`src/rtl/mux_scan_pkg.sv`:
```
// Shared definitions for the mux scan controller: state encoding and channel geometry.
package mux_scan_pkg;

  localparam int def_width  = 4;
  localparam int def_swidth = 4;
  localparam int nch        = 2 ** def_swidth;

  typedef enum logic [1:0] {
    IDLE = 2'd0,
    SCAN = 2'd1,
    HOLD = 2'd2,
    DONE = 2'd3
  } state_e;

endpackage

```
`src/rtl/mux_scan_ctrl.sv`:
```
// Scan controller: walks the enabled mux channels, captures each word and hands it
// downstream over valid/ready, tagged with its channel number.
module mux_scan_ctrl import mux_scan_pkg::*; #(
  parameter int width  = def_width,
  parameter int swidth = def_swidth
) (
  input  logic                 clk,
  input  logic                 rst_n,
  input  logic                 start,
  input  logic                 stop,
  input  logic                 cont,
  input  logic [2**swidth-1:0] mask,
  output logic [swidth-1:0]    sel,
  input  logic [width-1:0]     mux_o,
  output logic [width-1:0]     o_data,
  output logic [swidth-1:0]    o_ch,
  output logic                 o_valid,
  input  logic                 o_ready,
  output logic                 busy,
  output logic                 done
);

  state_e               state;
  logic [swidth-1:0]    ptr;
  logic [2**swidth-1:0] mask_q;
  logic                 cont_q;
  logic                 pass_end;

  // The last channel of a single pass ends the scan instead of wrapping.
  assign pass_end = (&ptr) && !cont_q;

  assign sel  = ptr;
  assign busy = (state != IDLE);
  assign done = (state == DONE);

  // NOTE: every register here, including the sampled mask/cont, takes its reset
  // value and is updated with <= so all of them see the same pre-edge values.
  always_ff @(posedge clk or negedge rst_n) begin
    if (!rst_n) begin
      state   <= IDLE;
      ptr     <= '0;
      mask_q  <= '0;
      cont_q  <= 1'b0;
      o_data  <= '0;
      o_ch    <= '0;
      o_valid <= 1'b0;
    end else begin
      case (state)
        IDLE: begin
          if (start && !stop) begin
            state  <= SCAN;
            ptr    <= '0;
            mask_q <= mask;
            cont_q <= cont;
          end
        end

        SCAN: begin
          if (stop) begin
            state   <= IDLE;
            ptr     <= '0;
            o_valid <= 1'b0;
          end else if (mask_q[ptr]) begin
            o_data  <= mux_o;
            o_ch    <= ptr;
            o_valid <= 1'b1;
            state   <= HOLD;
          end else if (pass_end) begin
            state <= DONE;
            ptr   <= '0;
          end else begin
            ptr <= ptr + swidth'(1);
          end
        end

        HOLD: begin
          // stop wins over a simultaneous handshake; the pending word is dropped.
          if (stop) begin
            state   <= IDLE;
            ptr     <= '0;
            o_valid <= 1'b0;
          end else if (o_ready) begin
            o_valid <= 1'b0;
            if (pass_end) begin
              state <= DONE;
              ptr   <= '0;
            end else begin
              state <= SCAN;
              ptr   <= ptr + swidth'(1);
            end
          end
        end

        DONE: begin
          state <= IDLE;
          ptr   <= '0;
        end

        default: begin
          state <= IDLE;
          ptr   <= '0;
        end
      endcase
    end
  end

endmodule

```
`config.mk`:
```
export PLATFORM = asap7
export DESIGN_NAME = mux_scan_ctrl
export DESIGN_NICKNAME = d
export VERILOG_FILES = /design/src/rtl/mux_scan_pkg.sv /design/src/rtl/mux_scan_ctrl.sv
export SDC_FILE = /design/constraint.sdc
export NUM_CORES = 1
export LEC_CHECK = 0
export BUFFER_PORTS_ARGS = -buffer_cell BUFx2_ASAP7_75t_R
export CORE_ASPECT_RATIO = 1.4
export CORE_MARGIN = 1
export CORE_UTILIZATION = 45
export CORNER = BC
export DETAILED_ROUTE_END_ITERATION = 8
export PLACE_DENSITY = 0.69
export SYNTH_ARGS = -nofsm -noshare
export SYNTH_HDL_FRONTEND = slang
export SYNTH_SLANG_ARGS = --single-unit
```
`constraint.sdc`:
```
# times in ps, capacitances in fF
create_clock -name clk -period 260 [get_ports clk]
set_clock_uncertainty 20 [all_clocks]
set_input_delay 13 -clock clk [delete_from_list [all_inputs] [get_ports clk]]
set_output_delay 13 -clock clk [all_outputs]
set_load 10 [all_outputs]
```
`asap7_excerpts/config.mk`:
```
# From asap7/config.mk (excerpt)
# The design's config.mk overrides what is set with ?=.
export DONT_USE_CELLS          = *x1p*_ASAP7* *xp*_ASAP7*
export DONT_USE_CELLS          += SDF* ICG*
export IO_PLACER_H             ?= M4
export IO_PLACER_V             ?= M5
export MIN_ROUTING_LAYER       ?= M2
export MIN_CLK_ROUTING_LAYER   ?= M4
export MAX_ROUTING_LAYER       ?= M7
```
`asap7_excerpts/tech.lef`:
```
# From asap7/lef/asap7_tech_1x_201209.lef (excerpt)
LAYER M1
  TYPE ROUTING ;
  DIRECTION VERTICAL ;
  PITCH 0.036 ;
  WIDTH 0.018 ;
END M1
LAYER M2
  TYPE ROUTING ;
  DIRECTION HORIZONTAL ;
  WIDTH 0.018 ;
  PITCH 0.045 0.036 ;
END M2
LAYER M3
  TYPE ROUTING ;
  DIRECTION VERTICAL ;
  PITCH 0.036 ;
  WIDTH 0.018 ;
END M3
LAYER M4
  TYPE ROUTING ;
  DIRECTION HORIZONTAL ;
  PITCH 0.048 ;
  WIDTH 0.024 ;
END M4
LAYER M5
  TYPE ROUTING ;
  DIRECTION VERTICAL ;
  PITCH 0.048 ;
  WIDTH 0.024 ;
END M5
LAYER M6
  TYPE ROUTING ;
  DIRECTION HORIZONTAL ;
  PITCH 0.064 ;
  WIDTH 0.032 ;
END M6
LAYER M7
  TYPE ROUTING ;
  DIRECTION VERTICAL ;
  PITCH 0.064 ;
  WIDTH 0.032 ;
  TYPE ROUTING ;
  DIRECTION VERTICAL ;
END M7
# From asap7/lef/asap7sc7p5t_28_R_1x_220121a.lef (excerpt)
SITE asap7sc7p5t
  CLASS CORE ;
  SIZE 0.054 BY 0.270 ;
END asap7sc7p5t
```
`asap7_excerpts/setRC.tcl`:
```
# From asap7/setRC.tcl (excerpt)
# kohm/um and fF/um, for estimates until the routed wires are extracted.
set_layer_rc -layer M2 -resistance 4.62311E-02 -capacitance 1.84542E-01
set_layer_rc -layer M3 -resistance 3.63251E-02 -capacitance 1.53955E-01
set_layer_rc -layer M4 -resistance 2.03083E-02 -capacitance 1.89434E-01
set_layer_rc -layer M5 -resistance 1.93005E-02 -capacitance 1.71593E-01
set_layer_rc -layer M6 -resistance 1.18619E-02 -capacitance 1.76146E-01
set_layer_rc -layer M7 -resistance 1.25311E-02 -capacitance 1.47030E-01
set_wire_rc -signal -resistance 3.23151E-02 -capacitance 1.73323E-01
set_wire_rc -clock -resistance 5.13971E-02 -capacitance 1.44549E-01
```
`asap7_excerpts/cells.lib`:
```
/* An excerpt, not the whole library; the values are those that the flow read. It holds, for a
   selection of cell families, the type with the most total area after synthesis of run 1. Some
   cells of the worst setup path after synthesis of run 1 are included. Some of that path's arcs
   have their delay table, with only the index points near the path's slews and loads. Where several
   tables fit an arc's edges, the slowest sets its delay; tables that set no delay on this path are
   left out. Further tables are examples, with their first few index points only. Units and nominal
   conditions, the same in each file, are given once. Everything else is left out. */
/* asap7/lib/NLDM/asap7sc7p5t_AO_RVT_FF_nldm_211120.lib.gz */
library (asap7sc7p5t_AO_RVT_FF_nldm_211120) {
  delay_model : table_lookup;
  capacitive_load_unit (1,ff);
  leakage_power_unit : "1pW";
  time_unit : "1ps";
  voltage_unit : "1V";
  nom_temperature : 0;
  nom_voltage : 0.77;
  operating_conditions (PVT_0P77V_0C) {
    process : 1;
    temperature : 0;
    voltage : 0.77;
  }
  lu_table_template (delay_template_7x7_x1) {
    variable_1 : input_net_transition;
    variable_2 : total_output_net_capacitance;
  }
  cell (AO21x1_ASAP7_75t_R) {
    area : 0.08748;
    leakage_power () {
      value : 82.0151;
    }
    pin (Y) {
      direction : output;
      function : "(A1 * A2) + (B)";
      max_capacitance : 46.08;
    }
    pin (A1) {
      direction : input;
      capacitance : 0.620008;
    }
    pin (A2) {
      direction : input;
      capacitance : 0.634173;
    }
    pin (B) {
      direction : input;
      capacitance : 0.634463;
    }
  }
  cell (AO22x2_ASAP7_75t_R) {
    area : 0.1458;
    pin (Y) {
      direction : output;
      function : "(A1 * A2) + (B1 * B2)";
      max_capacitance : 92.16;
      timing () {
        related_pin : "A2";
        timing_sense : positive_unate;
        timing_type : combinational;
        when : "(A1 * !B1 * B2)";
        cell_rise (delay_template_7x7_x1) {
          index_1 ("5, 10");
          index_2 ("1.44, 2.88, 5.76");
          values ( \
            "16.7564, 19.4232, 23.9334", \
            "18.1824, 20.844, 25.3519" \
          );
        }
      }
    }
    pin (A1) {
      direction : input;
      capacitance : 0.572704;
    }
    pin (A2) {
      direction : input;
      capacitance : 0.622443;
    }
    pin (B1) {
      direction : input;
      capacitance : 0.609381;
    }
    pin (B2) {
      direction : input;
      capacitance : 0.648766;
    }
  }
}
/* asap7/lib/NLDM/asap7sc7p5t_INVBUF_RVT_FF_nldm_220122.lib.gz */
library (asap7sc7p5t_INVBUF_RVT_FF_nldm_211120) {
  lu_table_template (delay_template_7x7_x1) {
    variable_1 : input_net_transition;
    variable_2 : total_output_net_capacitance;
  }
  cell (BUFx6f_ASAP7_75t_R) {
    area : 0.1458;
    pin (Y) {
      direction : output;
      function : "A";
      max_capacitance : 184.32;
      timing () {
        related_pin : "A";
        timing_sense : positive_unate;
        timing_type : combinational;
        cell_rise (delay_template_7x7_x1) {
          index_1 ("10, 20");
          index_2 ("5.76, 11.52");
          values ( \
            "14.4453, 17.3573", \
            "17.0001, 19.9247" \
          );
        }
      }
    }
    pin (A) {
      direction : input;
      capacitance : 1.33316;
    }
  }
  cell (INVx1_ASAP7_75t_R) {
    area : 0.04374;
    pin (Y) {
      direction : output;
      function : "!A";
      max_capacitance : 46.08;
      timing () {
        related_pin : "A";
        timing_sense : negative_unate;
        timing_type : combinational;
        cell_fall (delay_template_7x7_x1) {
          index_1 ("40, 80");
          index_2 ("5.76, 11.52, 23.04");
          values ( \
            "27.2499, 40.9069, 67.4718", \
            "35.6269, 53.035, 80.1167" \
          );
        }
      }
    }
    pin (A) {
      direction : input;
      capacitance : 0.683716;
    }
  }
}
/* asap7/lib/NLDM/asap7sc7p5t_OA_RVT_FF_nldm_211120.lib.gz */
library (asap7sc7p5t_OA_RVT_FF_nldm_211120) {
  lu_table_template (delay_template_7x7_x1) {
    variable_1 : input_net_transition;
    variable_2 : total_output_net_capacitance;
  }
  cell (OA21x2_ASAP7_75t_R) {
    area : 0.10206;
    pin (Y) {
      direction : output;
      function : "(A1 * B) + (A2 * B)";
      max_capacitance : 92.16;
      timing () {
        related_pin : "A1";
        timing_sense : positive_unate;
        timing_type : combinational;
        cell_rise (delay_template_7x7_x1) {
          index_1 ("10, 20, 40");
          index_2 ("1.44, 2.88, 5.76");
          values ( \
            "17.2546, 19.8084, 24.1784", \
            "20.0816, 22.6091, 26.9702", \
            "24.225, 26.8158, 31.2289" \
          );
        }
      }
    }
    pin (A1) {
      direction : input;
      capacitance : 0.618357;
    }
    pin (A2) {
      direction : input;
      capacitance : 0.64849;
    }
    pin (B) {
      direction : input;
      capacitance : 0.636321;
    }
  }
}
/* asap7/lib/NLDM/asap7sc7p5t_SIMPLE_RVT_FF_nldm_211120.lib.gz */
library (asap7sc7p5t_SIMPLE_RVT_FF_nldm_250407) {
  lu_table_template (delay_template_7x7) {
    variable_1 : input_net_transition;
    variable_2 : total_output_net_capacitance;
  }
  cell (AND2x2_ASAP7_75t_R) {
    area : 0.08748;
    cell_leakage_power : 91.3895;
    leakage_power () {
      value : 91.3895;
    }
    pin (Y) {
      direction : output;
      function : "(A * B)";
      max_capacitance : 92.16;
    }
    pin (A) {
      direction : input;
      capacitance : 0.565527;
    }
    pin (B) {
      direction : input;
      capacitance : 0.577011;
    }
  }
  cell (AND3x1_ASAP7_75t_R) {
    area : 0.08748;
    pin (Y) {
      direction : output;
      function : "(A * B * C)";
      max_capacitance : 46.08;
      timing () {
        related_pin : "C";
        timing_sense : positive_unate;
        timing_type : combinational;
        cell_rise (delay_template_7x7) {
          index_1 ("10, 20");
          index_2 ("0.72, 1.44");
          values ( \
            "17.804, 20.4043", \
            "19.0026, 21.6116" \
          );
        }
      }
    }
    pin (A) {
      direction : input;
      capacitance : 0.653322;
    }
    pin (B) {
      direction : input;
      capacitance : 0.612447;
    }
    pin (C) {
      direction : input;
      capacitance : 0.645417;
    }
  }
  cell (NAND2x1_ASAP7_75t_R) {
    area : 0.08748;
    pin (Y) {
      direction : output;
      function : "(!A) + (!B)";
      max_capacitance : 46.08;
      timing () {
        related_pin : "A";
        timing_sense : negative_unate;
        timing_type : combinational;
        cell_rise (delay_template_7x7) {
          index_1 ("40, 80, 160");
          index_2 ("0.72, 1.44");
          values ( \
            "16.4925, 19.5726", \
            "22.6271, 26.6672", \
            "31.9254, 37.2873" \
          );
        }
      }
    }
    pin (A) {
      direction : input;
      capacitance : 1.07898;
    }
    pin (B) {
      direction : input;
      capacitance : 1.08055;
    }
  }
  cell (NOR2x1_ASAP7_75t_R) {
    area : 0.08748;
    cell_leakage_power : 45.8729;
    leakage_power () {
      value : 45.8729;
    }
    pin (Y) {
      direction : output;
      function : "(!A * !B)";
      max_capacitance : 46.08;
    }
    pin (A) {
      direction : input;
      capacitance : 1.08944;
    }
    pin (B) {
      direction : input;
      capacitance : 1.10419;
    }
  }
}
/* asap7/lib/NLDM/asap7sc7p5t_SEQ_RVT_FF_nldm_220123.lib */
library (asap7sc7p5t_SEQ_RVT_FF_nldm_220123) {
  power_lut_template (passive_power_template_7x1) {
    variable_1 : input_transition_time;
  }
  cell (DFFASRHQNx1_ASAP7_75t_R) {
    area : 0.37908;
    leakage_power () {
      value : 190.671;
    }
    pin (QN) {
      direction : output;
      function : "IQN";
      max_capacitance : 46.08;
    }
    pin (CLK) {
      direction : input;
      capacitance : 0.503152;
      internal_power () {
        when : "(!D * !RESETN * !SETN * !QN)";
        rise_power (passive_power_template_7x1) {
          index_1 ("5, 10");
          values ( \
            "0.3345, 0.32966" \
          );
        }
      }
    }
    pin (D) {
      direction : input;
      capacitance : 0.623429;
    }
    pin (RESETN) {
      direction : input;
      capacitance : 0.802909;
    }
    pin (SETN) {
      direction : input;
      capacitance : 1.16446;
    }
    ff (IQN,IQNN) {
      clear : "!SETN";
      clocked_on : "CLK";
      next_state : "!D";
      preset : "!RESETN";
    }
  }
}
```
# After elaboration in Yosys (flattened, before gate mapping)
# Cells that the tools add are included.
word_totals:
  wordCells: 53
  mem_bits_rw: 0
  latchBits: 0
  mem_bits_ro: 0
  regBits: 32
  out_inout_bits: 15
  memories: 0
classes:
  n_reduce_logical: 13
  order_cmp: 1
  n_bitwise: 1
  mul: 0
  n_addsub: 1
  div_mod_pow: 0
  n_eq_ne: 8
  n_mux: 22
  shifts: 0
op_table:
  columns: ["operator", "count"]
  rows:
  - ["$mux W4", 6]
  - ["$pmux W4 S4", 1]
  - ["$mux W2", 7]
  - ["$reduce_and A3 Y1", 4]
  - ["$ne A3 B3 Y1 const B", 3]
  - ["$pmux W2 S4", 1]
  - ["$lt A4 B5 Y1 const B", 1]
  - ["$mux W1", 5]
  - ["$add A4 B1 Y4 const B", 1]
  - ["$bmux W1 S4", 1]
  - ["$eq A2 B2 Y1 const B", 2]
  - ["$ne A4 B4 Y1 const B", 1]
  - ["$reduce_and A4 Y1", 1]
  - ["$reduce_bool A2 Y1", 2]
  - ["$eq A2 B1 Y1 const B", 1]
  - ["$logic_and A1 B1 Y1", 2]
  - ["$logic_not A1 Y1", 2]
  - ["$logic_not A2 Y1", 1]
  - ["$ne A2 B2 Y1 const B", 1]
  - ["$pmux W1 S2", 1]
  - ["$reduce_and A2 Y1", 1]
  - ["$not A1 Y1", 1]

# Longest topological paths before layout
# Gate-level depths: netlist of run 1.
logic_depth:
  ltp_word: 6
  mapped_depth: 8

# Least setup slack after synthesis of run 1
# No wires, ideal clock.
synth_path:
  path_type: "register to register"
  start: "reg ptr[1] (netlist: sel[1])"
  end: "reg o_data[2]"
  required_time_ps: 225.3
  stages_incl_launch_ff: 8
  t_arrival_ps: 210.1
  setup_time_ps: 14.7
  slack_ps: 15.2
  cell_sequence: "DFFASRHQNx1 > INVx1 > NAND2x1 > OA21x2 > AO22x2 > BUFx6f > AND3x1 > AO21x2"
synth_between:
  elab_chain_cells: 3
synth_rtl:
  columns: ["element", "line_no", "text"]
  rows:
  - ["start: declaration", "mux_scan_ctrl.sv:24", "logic [swidth-1:0] ptr;"]
  - ["start signal: assignment", "mux_scan_ctrl.sv:72", "ptr <= ptr + swidth'(1);"]
  - ["start signal: assignment", "mux_scan_ctrl.sv:89", "ptr <= ptr + swidth'(1);"]
  - ["$bmux W1 S4", "mux_scan_ctrl.sv:63", "end else if (mask_q[ptr]) begin"]
  - ["$mux W1 (implied by the code)", "mux_scan_ctrl.sv:63", null]
  - ["$reduce_and A3 Y1 (no line)", null, null]
  - ["end signal: assignment", "mux_scan_ctrl.sv:64", "o_data <= mux_o;"]
  - ["end: declaration", "mux_scan_ctrl.sv:15", "output logic [width-1:0] o_data,"]
# Every way passes these cells. The select of a mux whose other input is x is not followed.
# A chain may end at the register's enable or synchronous reset.

# Worst setup path after layout of run 1
layout_path:
  start: "reg ptr[0] (netlist: sel[0])"
  end: "reg o_data[2]"
# The elaborated chain is that of the path after synthesis.

# The excerpt's cells in the synthesized netlist of run 1
synth_cell_usage:
  columns: ["cell", "count", "area_um2"]
  rows:
  - ["DFFASRHQNx1", 32, 12.131]
  - ["AO21x1", 22, 1.925]
  - ["NOR2x1", 19, 1.662]
  - ["AND2x2", 10, 0.875]
  - ["INVx1", 19, 0.831]
  - ["AND3x1", 8, 0.700]
  - ["NAND2x1", 8, 0.700]
  - ["OA21x2", 6, 0.612]
  - ["BUFx6f", 4, 0.583]
  - ["AO22x2", 1, 0.146]
  - ["types not in the excerpt (20)", 45, 5.001]
  - ["total", 174, 25.165]

# Slew, load and delay along the worst setup path after synthesis of run 1
# No wires, ideal clock.
synth_path_start:
  path_type: "register to register"
  launch_clock_arrival_ps: 0.0
synth_path_arcs:
  columns: ["cell", "arc", "edges", "input_slew_ps", "fanout", "load_cap_fF", "cell_delay_ps"]
  rows:
  - ["DFFASRHQNx1", "CLK to QN", "rise to rise", 0.0, 7, 5.15, 52.4]
  - ["INVx1", "A to Y", "rise to fall", 40.4, 4, 12.10, 42.4]
  - ["NAND2x1", "A to Y", "fall to rise", 63.7, 2, 1.22, 22.7]
  - ["OA21x2", "A1 to Y", "rise to rise", 24.3, 2, 1.69, 21.4]
  - ["AO22x2", "A2 to Y", "rise to rise", 9.8, 5, 5.01, 24.1]
  - ["BUFx6f", "A to Y", "rise to rise", 19.4, 10, 7.43, 17.7]
  - ["AND3x1", "C to Y", "rise to rise", 11.1, 1, 0.63, 17.6]
  - ["AO21x2", "B to Y", "rise to rise", 9.1, 1, 0.62, 11.8]
synth_path_end:
  t_arrival_ps: 210.1
  required_time_ps: 225.3
  slack_ps: 15.2

==> results.md, run 1 <==
* Port Buffers at 40
* Routability congestion estimate from global placement at 0.502
* Die area at ~90 µm²
* Syn Area/Cell at 0.145 µm²
* Number of library cell types mapped by synthesis at 30
* Switching pwr at 0.522 mW
* VDD IR max at 5530 µV
* Later-pin clock latency in the skew report at 38 ps
* Vias in the first global route at 2,063
* Clock-pin slew on the worst setup and hold paths at 23 ps
* Post-cts repair resize count at 0
* HP Class: primary input to flip-flop
* Layout area overhead at 46.4%
* Final setup TNS at 0 ps
* Clock Power Share at 0.095
* Critical path class: flip-flop to flip-flop
* Worst endpoint required time at around 260 ps
* Sink Count at 32
* Top post-synthesis cells by area: DFFASRHQNx1 48%, AO21x1 7.6%, NOR2x1 6.6%
* WL per Instance at 1.26 µm
* Final setup fails at 0
* First-pass GRT wire length at ~850 µm
* Die H at approximately 11 µm
* Post-route ant nets at 0
* Final HPWL DP at ~330 µm
* Outcome: completed
* Number of buffers created by CTS at 5
* Slew at the pin with the worst max-slew slack at approximately 100 ps
* DR pass1 iterations at 3
* Vias at 2,012
* Commonest non-fill, non-tap cell in the layout: BUFx2
* Total GRT Usage at 0.0726
* Fmax achieved at 4120 MHz
* Final Instance Area at around 37 µm²
* Sw Share at 0.434
* Int Pwr at 0.681 mW
* Minimum clock period at 243 ps
* DRC viols at 0
* Max cap viols at 0
* Period utilisation layout at 0.933
* Synth Register Bits at 32
* Worst-path fanout max at 9
* Max Slew Vio Count at 0
* R2r startpoint: sel[0]
* R2R cell count at 9
* Post-Route WL at 486 µm
* Logic pwr share at 0.603
* Post-Synthesis Cells at 174
* Reg2reg end: o_data[2]
* Place WS at 13.7 ps
* Hold Path Depth at 5
* Antenna Cells at 0
* Filler instances at approximately 330
* Flop pwr share at 0.302
* Placeable Area at ~54 µm²
* Crit. End Element: flip-flop
* # IOs at 41
* Critical path data arrival time at approximately 250 ps
* Grt total ovfl at 0
* Hold Startpoint: mask[15]
* Initial Util at 0.465
* Worst setup SP type: flip-flop
* P_leak at 17.2 nW
* Worst rel slew slack at 0.675
* Cell Rows at 32
* Placed Area at 30.5 µm²
* Vias per cell at 5.21
* Die width at roughly 8.3 µm
* Setup ws final at between 15 and 20 ps
* Power per Cell Area at 32,700 nW/µm²
* Final Hold Vio Count at 0
* Hold slack at 0.990 ps
* # H-tree levels at 2
* Share of Yosys cell area claimed by the top area cell type at 0.482
* Largest net degree at the start of global routing at 35
* Most frequent cells in the layout: 121 x BUFx2, 32 x DFFASRHQNx1, 32 x TIEHIx1
* YS warnings at 1
* Final nets at 347
* CTS tree: built
* Design Power at 1.20 mW
* CTS Buffer Depth at 2
* Ys async rst share at 1.00
* Synth Flop Type: DFFASRHQNx1
* Share of cells above drive strength 1 at 0.494
* Clk root buf: BUFx2
* Worst reg-to-reg setup slack at roughly 17 ps
* Post-synth top area cell: DFFASRHQNx1
* Seq/Total Area, Yosys at 0.482
* 1st-iter DRT viols at 35
* Hold endpoint: mask_q[15]
* RSZ-0062 raised after global routing: no
* Synth Cell Area at around 25 µm²
## cells in the mapped netlist (2+ instances only)
master        n
DFFASRHQNx1  32
AO21x1       22
INVx1        19
NOR2x1       19
AND2x2       10
AOI21x1       9
AND3x1        8
NAND2x1       8
OA21x2        6
BUFx2         5
AO21x2        4
BUFx6f        4
AO221x1       3
AO32x1        3
OR2x2         3
INVx2         2
OA222x2       2
OR3x1         2
OR4x1         2
## power by group through the flow
stage          Combinational (mW)  Sequential [mW]  Clock, mW
5_1_grt                     0.757            0.370      0.121
4_1_cts                     0.713            0.370      0.115
2_1_floorplan               0.592            0.359          0
3_3_place_gp                0.632            0.375          0
3_5_place_dp                0.635            0.376          0
6_report                    0.726            0.364      0.114
## cell type report
class	instances	area, µm²	area share
Clock inverter	1	0.0875	0.00237
Tap cell	64	1.87	0.0507
Tie cell	32	1.40	0.0380
Clock buffer	7	0.612	0.0166
Inverter	21	0.948	0.0257
Sequential cell	32	12.1	0.329
Multi-Input combinational cell	110	11.0	0.299
Timing Repair Buffer	119	8.79	0.239
## stage by stage
| stage | util | instances |
|---|---|---|
| CTS | 0.677 | 384 |
| floorplan | - | 205 |
| global route | 0.681 | 386 |
| detailed placement | 0.564 | 302 |
| finish | 0.681 | 386 |
| global placement | 0.564 | 302 |
## registers in the layout, indices dropped and copies added (netlist names)
| name | count |
|---|---|
| o_valid | 1 |
| sel | 4 |
| state | 2 |
| o_ch | 4 |
| mask_q | 16 |
| o_data | 4 |
| cont_q | 1 |
## how the worst max path moves through the flow
stage,start,to,slack (ps),cells past startpoint
6_report,sel[0],o_data[2],17,9
5_1_grt,sel[0],o_data[2],13,9
4_1_cts,sel[0],sel[3],8,6
3_5_place_dp,sel[0],sel[3],14,6
3_3_place_gp,sel[0],sel[3],16,6
2_1_floorplan,sel[1],o_data[2],15,7
## routing by layer
metal	up-vias	routed length, µm	global-route usage
M7	-	0	0
M6	0	0	0
M5	0	25	0.0310
M4	21	29	0.0256
M3	61	263	0.157
M2	1085	167	0.140
M1	845	-	-
## critical path, stage by stage (launching register included)
cell and delay [ps]:
DFFASRHQNx1 45, BUFx6f 18, BUFx3 18, AND2x2 17, AOI21x1 9, OA21x2 18
AO22x2 27, BUFx3 22, AND3x1 19, AO21x2 13
## timing repair
action | in CTS | in global routing
hold endpoints to repair | 57 | 1
setup endpoints to repair | 0 | 1
hold buffers | 74 | 1
setup buffers | 0 | 1
## logic make-up (layout without fill, tap and decap cells)
| logic type | count (synthesis) | count (layout) | share of synthesized area |
|---|---|---|---|
| AND/OR/NAND/NOR | 55 | 55 | 0.198 |
| AO/OA/AOI/OAI | 54 | 54 | 0.233 |
| flip-flops | 32 | 32 | 0.482 |
| buffers and inverters | 31 | 148 | 0.0788 |
| other | 1 | 32 | 0.00174 |
| XOR/XNOR | 1 | 1 | 0.00637 |
Power figures use the tool's default switching activity.
==> inputs of run 2 (changes only) <==
==> constraint.sdc (replaced) <==
# times in ps, capacitances in fF
create_clock -name clk -period 228 [get_ports clk]
set_clock_uncertainty 20 [all_clocks]
set_input_delay 11.4 -clock clk [delete_from_list [all_inputs] [get_ports clk]]
set_output_delay 11.4 -clock clk [all_outputs]
set_load 10 [all_outputs]
==> results.md, run 2 (synthesis results as in run 1) <==
* Worst endpoint required time at 232 ps
* Power per Cell Area at 37,700 nW/µm²
* Slew at the pin with the worst max-slew slack at roughly 100 ps
* RSZ-0062 raised after global routing: yes
* Max cap viols at 0
* Worst rel slew slack at 0.681
* Final setup fails at 0
* Die area at 90.3 µm²
* Commonest non-fill, non-tap cell in the layout: BUFx2
* Minimum clock period at about 230 ps
* Worst reg-to-reg setup slack at 0.4 ps
* Routability congestion estimate from global placement at a little under 0.5
* Post-route ant nets at 0
* Worst setup SP type: flip-flop
* Worst-path fanout max at 12
* Grt total ovfl at 0
* Final HPWL DP at 330 µm
* Placeable Area at 54.1 µm²
* Largest register FFs at 16
* 1st-iter DRT viols at 50
* WL per Instance at 1.29 µm
* Initial Util at 0.465
* R2r startpoint: sel[0]
* HP Class: primary input to async pin
* # IOs at 41
* M3 Wirelength at 289 µm
* Reg2reg end: sel[3]
* Later-pin clock latency in the skew report at 37 ps
* Post-Route WL at 533 µm
* Fmax achieved at 4390 MHz
* Max Slew Vio Count at 0
* Top Layer Used: M5
* Critical path data arrival time at 231 ps
* CP Launch Point: sel[0]
* Crit. End Element: flip-flop
* Largest net degree at the start of global routing at 35
* CTS tree: built
* M2 WL at 173 µm
* Most frequent cells in the layout: 136 x BUFx2, 32 x DFFASRHQNx1, 32 x TIEHIx1
* R2R cell count at 7
* Vias at 2,192
* Final Hold Vio Count at 0
* Design Power at ~1.5 mW
* VDD IR max at 7600 µV
* CP Capture Point: sel[3]
* Die width at 8.32 µm
* Final nets at between 300 and 400
* Port Buffers at 40
* Vias per cell at between 5 and 6
* Clk root buf: BUFx2
* Sink Count at 32
* Most flops, register: mask_q
* Hold slack at ~1.3 ps
* DRC viols at 0
* Die H at 10.8 µm
* DR pass1 iterations at 4
* Period utilisation layout at 0.998
* Number of buffers created by CTS at 5
* CTS Buffer Depth at 2
* # H-tree levels at 2
* Outcome: completed
* P_leak at 19.1 nW
* Critical path class: flip-flop to flip-flop
* Total GRT Usage at 0.0774
* Clock-pin slew on the worst setup and hold paths at 22 ps
* Place WS at -0.784 ps
* Layout area overhead at 55.7%
* Antenna Cells at 0
* Cell Rows at 32
* WL M4 at 42 µm
* Share of cells above drive strength 1 at 0.537
* Setup ws final at 0.434 ps
* First-pass GRT wire length at 908 µm
* Vias in the first global route at 2,246
-- run 2: per-layer routing --
| metal | vias to the layer above | GRT usage |
|---|---|---|
| M1 | 897 | - |
| M2 | 1173 | 0.140 |
| M4 | 25 | 0.0266 |
| M6 | 0 | 0 |
| M5 | 0 | 0.0324 |
| M7 | - | 0 |
| M3 | 97 | 0.176 |
-- run 2: final cells by class --
class	instances	area (µm²)
Multi-Input combinational cell	110	11.1
Clock inverter	1	0.0729
Tap cell	64	1.87
Tie cell	32	1.40
Inverter	21	0.991
Fill cell	285	14.9
Sequential cell	32	12.1
Timing Repair Buffer	145	10.9
Clock buffer	7	0.714
-- run 2: report_power, final --
group	internal [mW]	switching, mW	leakage, nW	total, mW
sequential	0.336	0.0742	3.61	0.410
combinational	0.449	0.474	14.9	0.924
clock	0.0711	0.0726	0.571	0.144
total	0.856	0.621	19.1	1.48
-- run 2: timing repair --
item                                    in CTS  in global routing
setup buffers                                0                  2
hold endpoints to repair                    57                  0
hold buffers                                91                  0
endpoints found under the setup margin      12                 13
gates resized for setup                      1                  0
-- run 2: how the worst min path moves through the flow --
stage | from | endpoint | slack [ps] | cells past startpoint
floorplan | rst_n | cont_q | -26 | 0
global placement | mask[6] | mask_q[6] | 6 | 2
detailed placement | mask[4] | mask_q[4] | 6 | 2
CTS | rst_n | cont_q | 3 | 4
global route | rst_n | cont_q | 3 | 4
finish | rst_n | mask_q[0] | 1 | 4
-- run 2: stage by stage --
step / cell area (µm²) / instances / utilization / setup TNS (ps)
2_1_floorplan: 26.6 / 205 / - / 0
3_3_place_gp: 31.6 / 311 / 0.584 / 0
3_5_place_dp: 31.6 / 311 / 0.584 / -1.25
4_1_cts: 39.0 / 410 / 0.721 / 0
5_1_grt: 39.2 / 412 / 0.724 / -23.4
6_report: 39.2 / 412 / 0.724 / 0
-- run 2: critical path, cell delays in order, from the launching register on --
cell and delay (ps):
DFFASRHQNx1 45, BUFx6f 19, INVx3 16, AOI21x1 11, OA222x2 25, AO22x2 29, NAND2x2 21, AO32x1 24
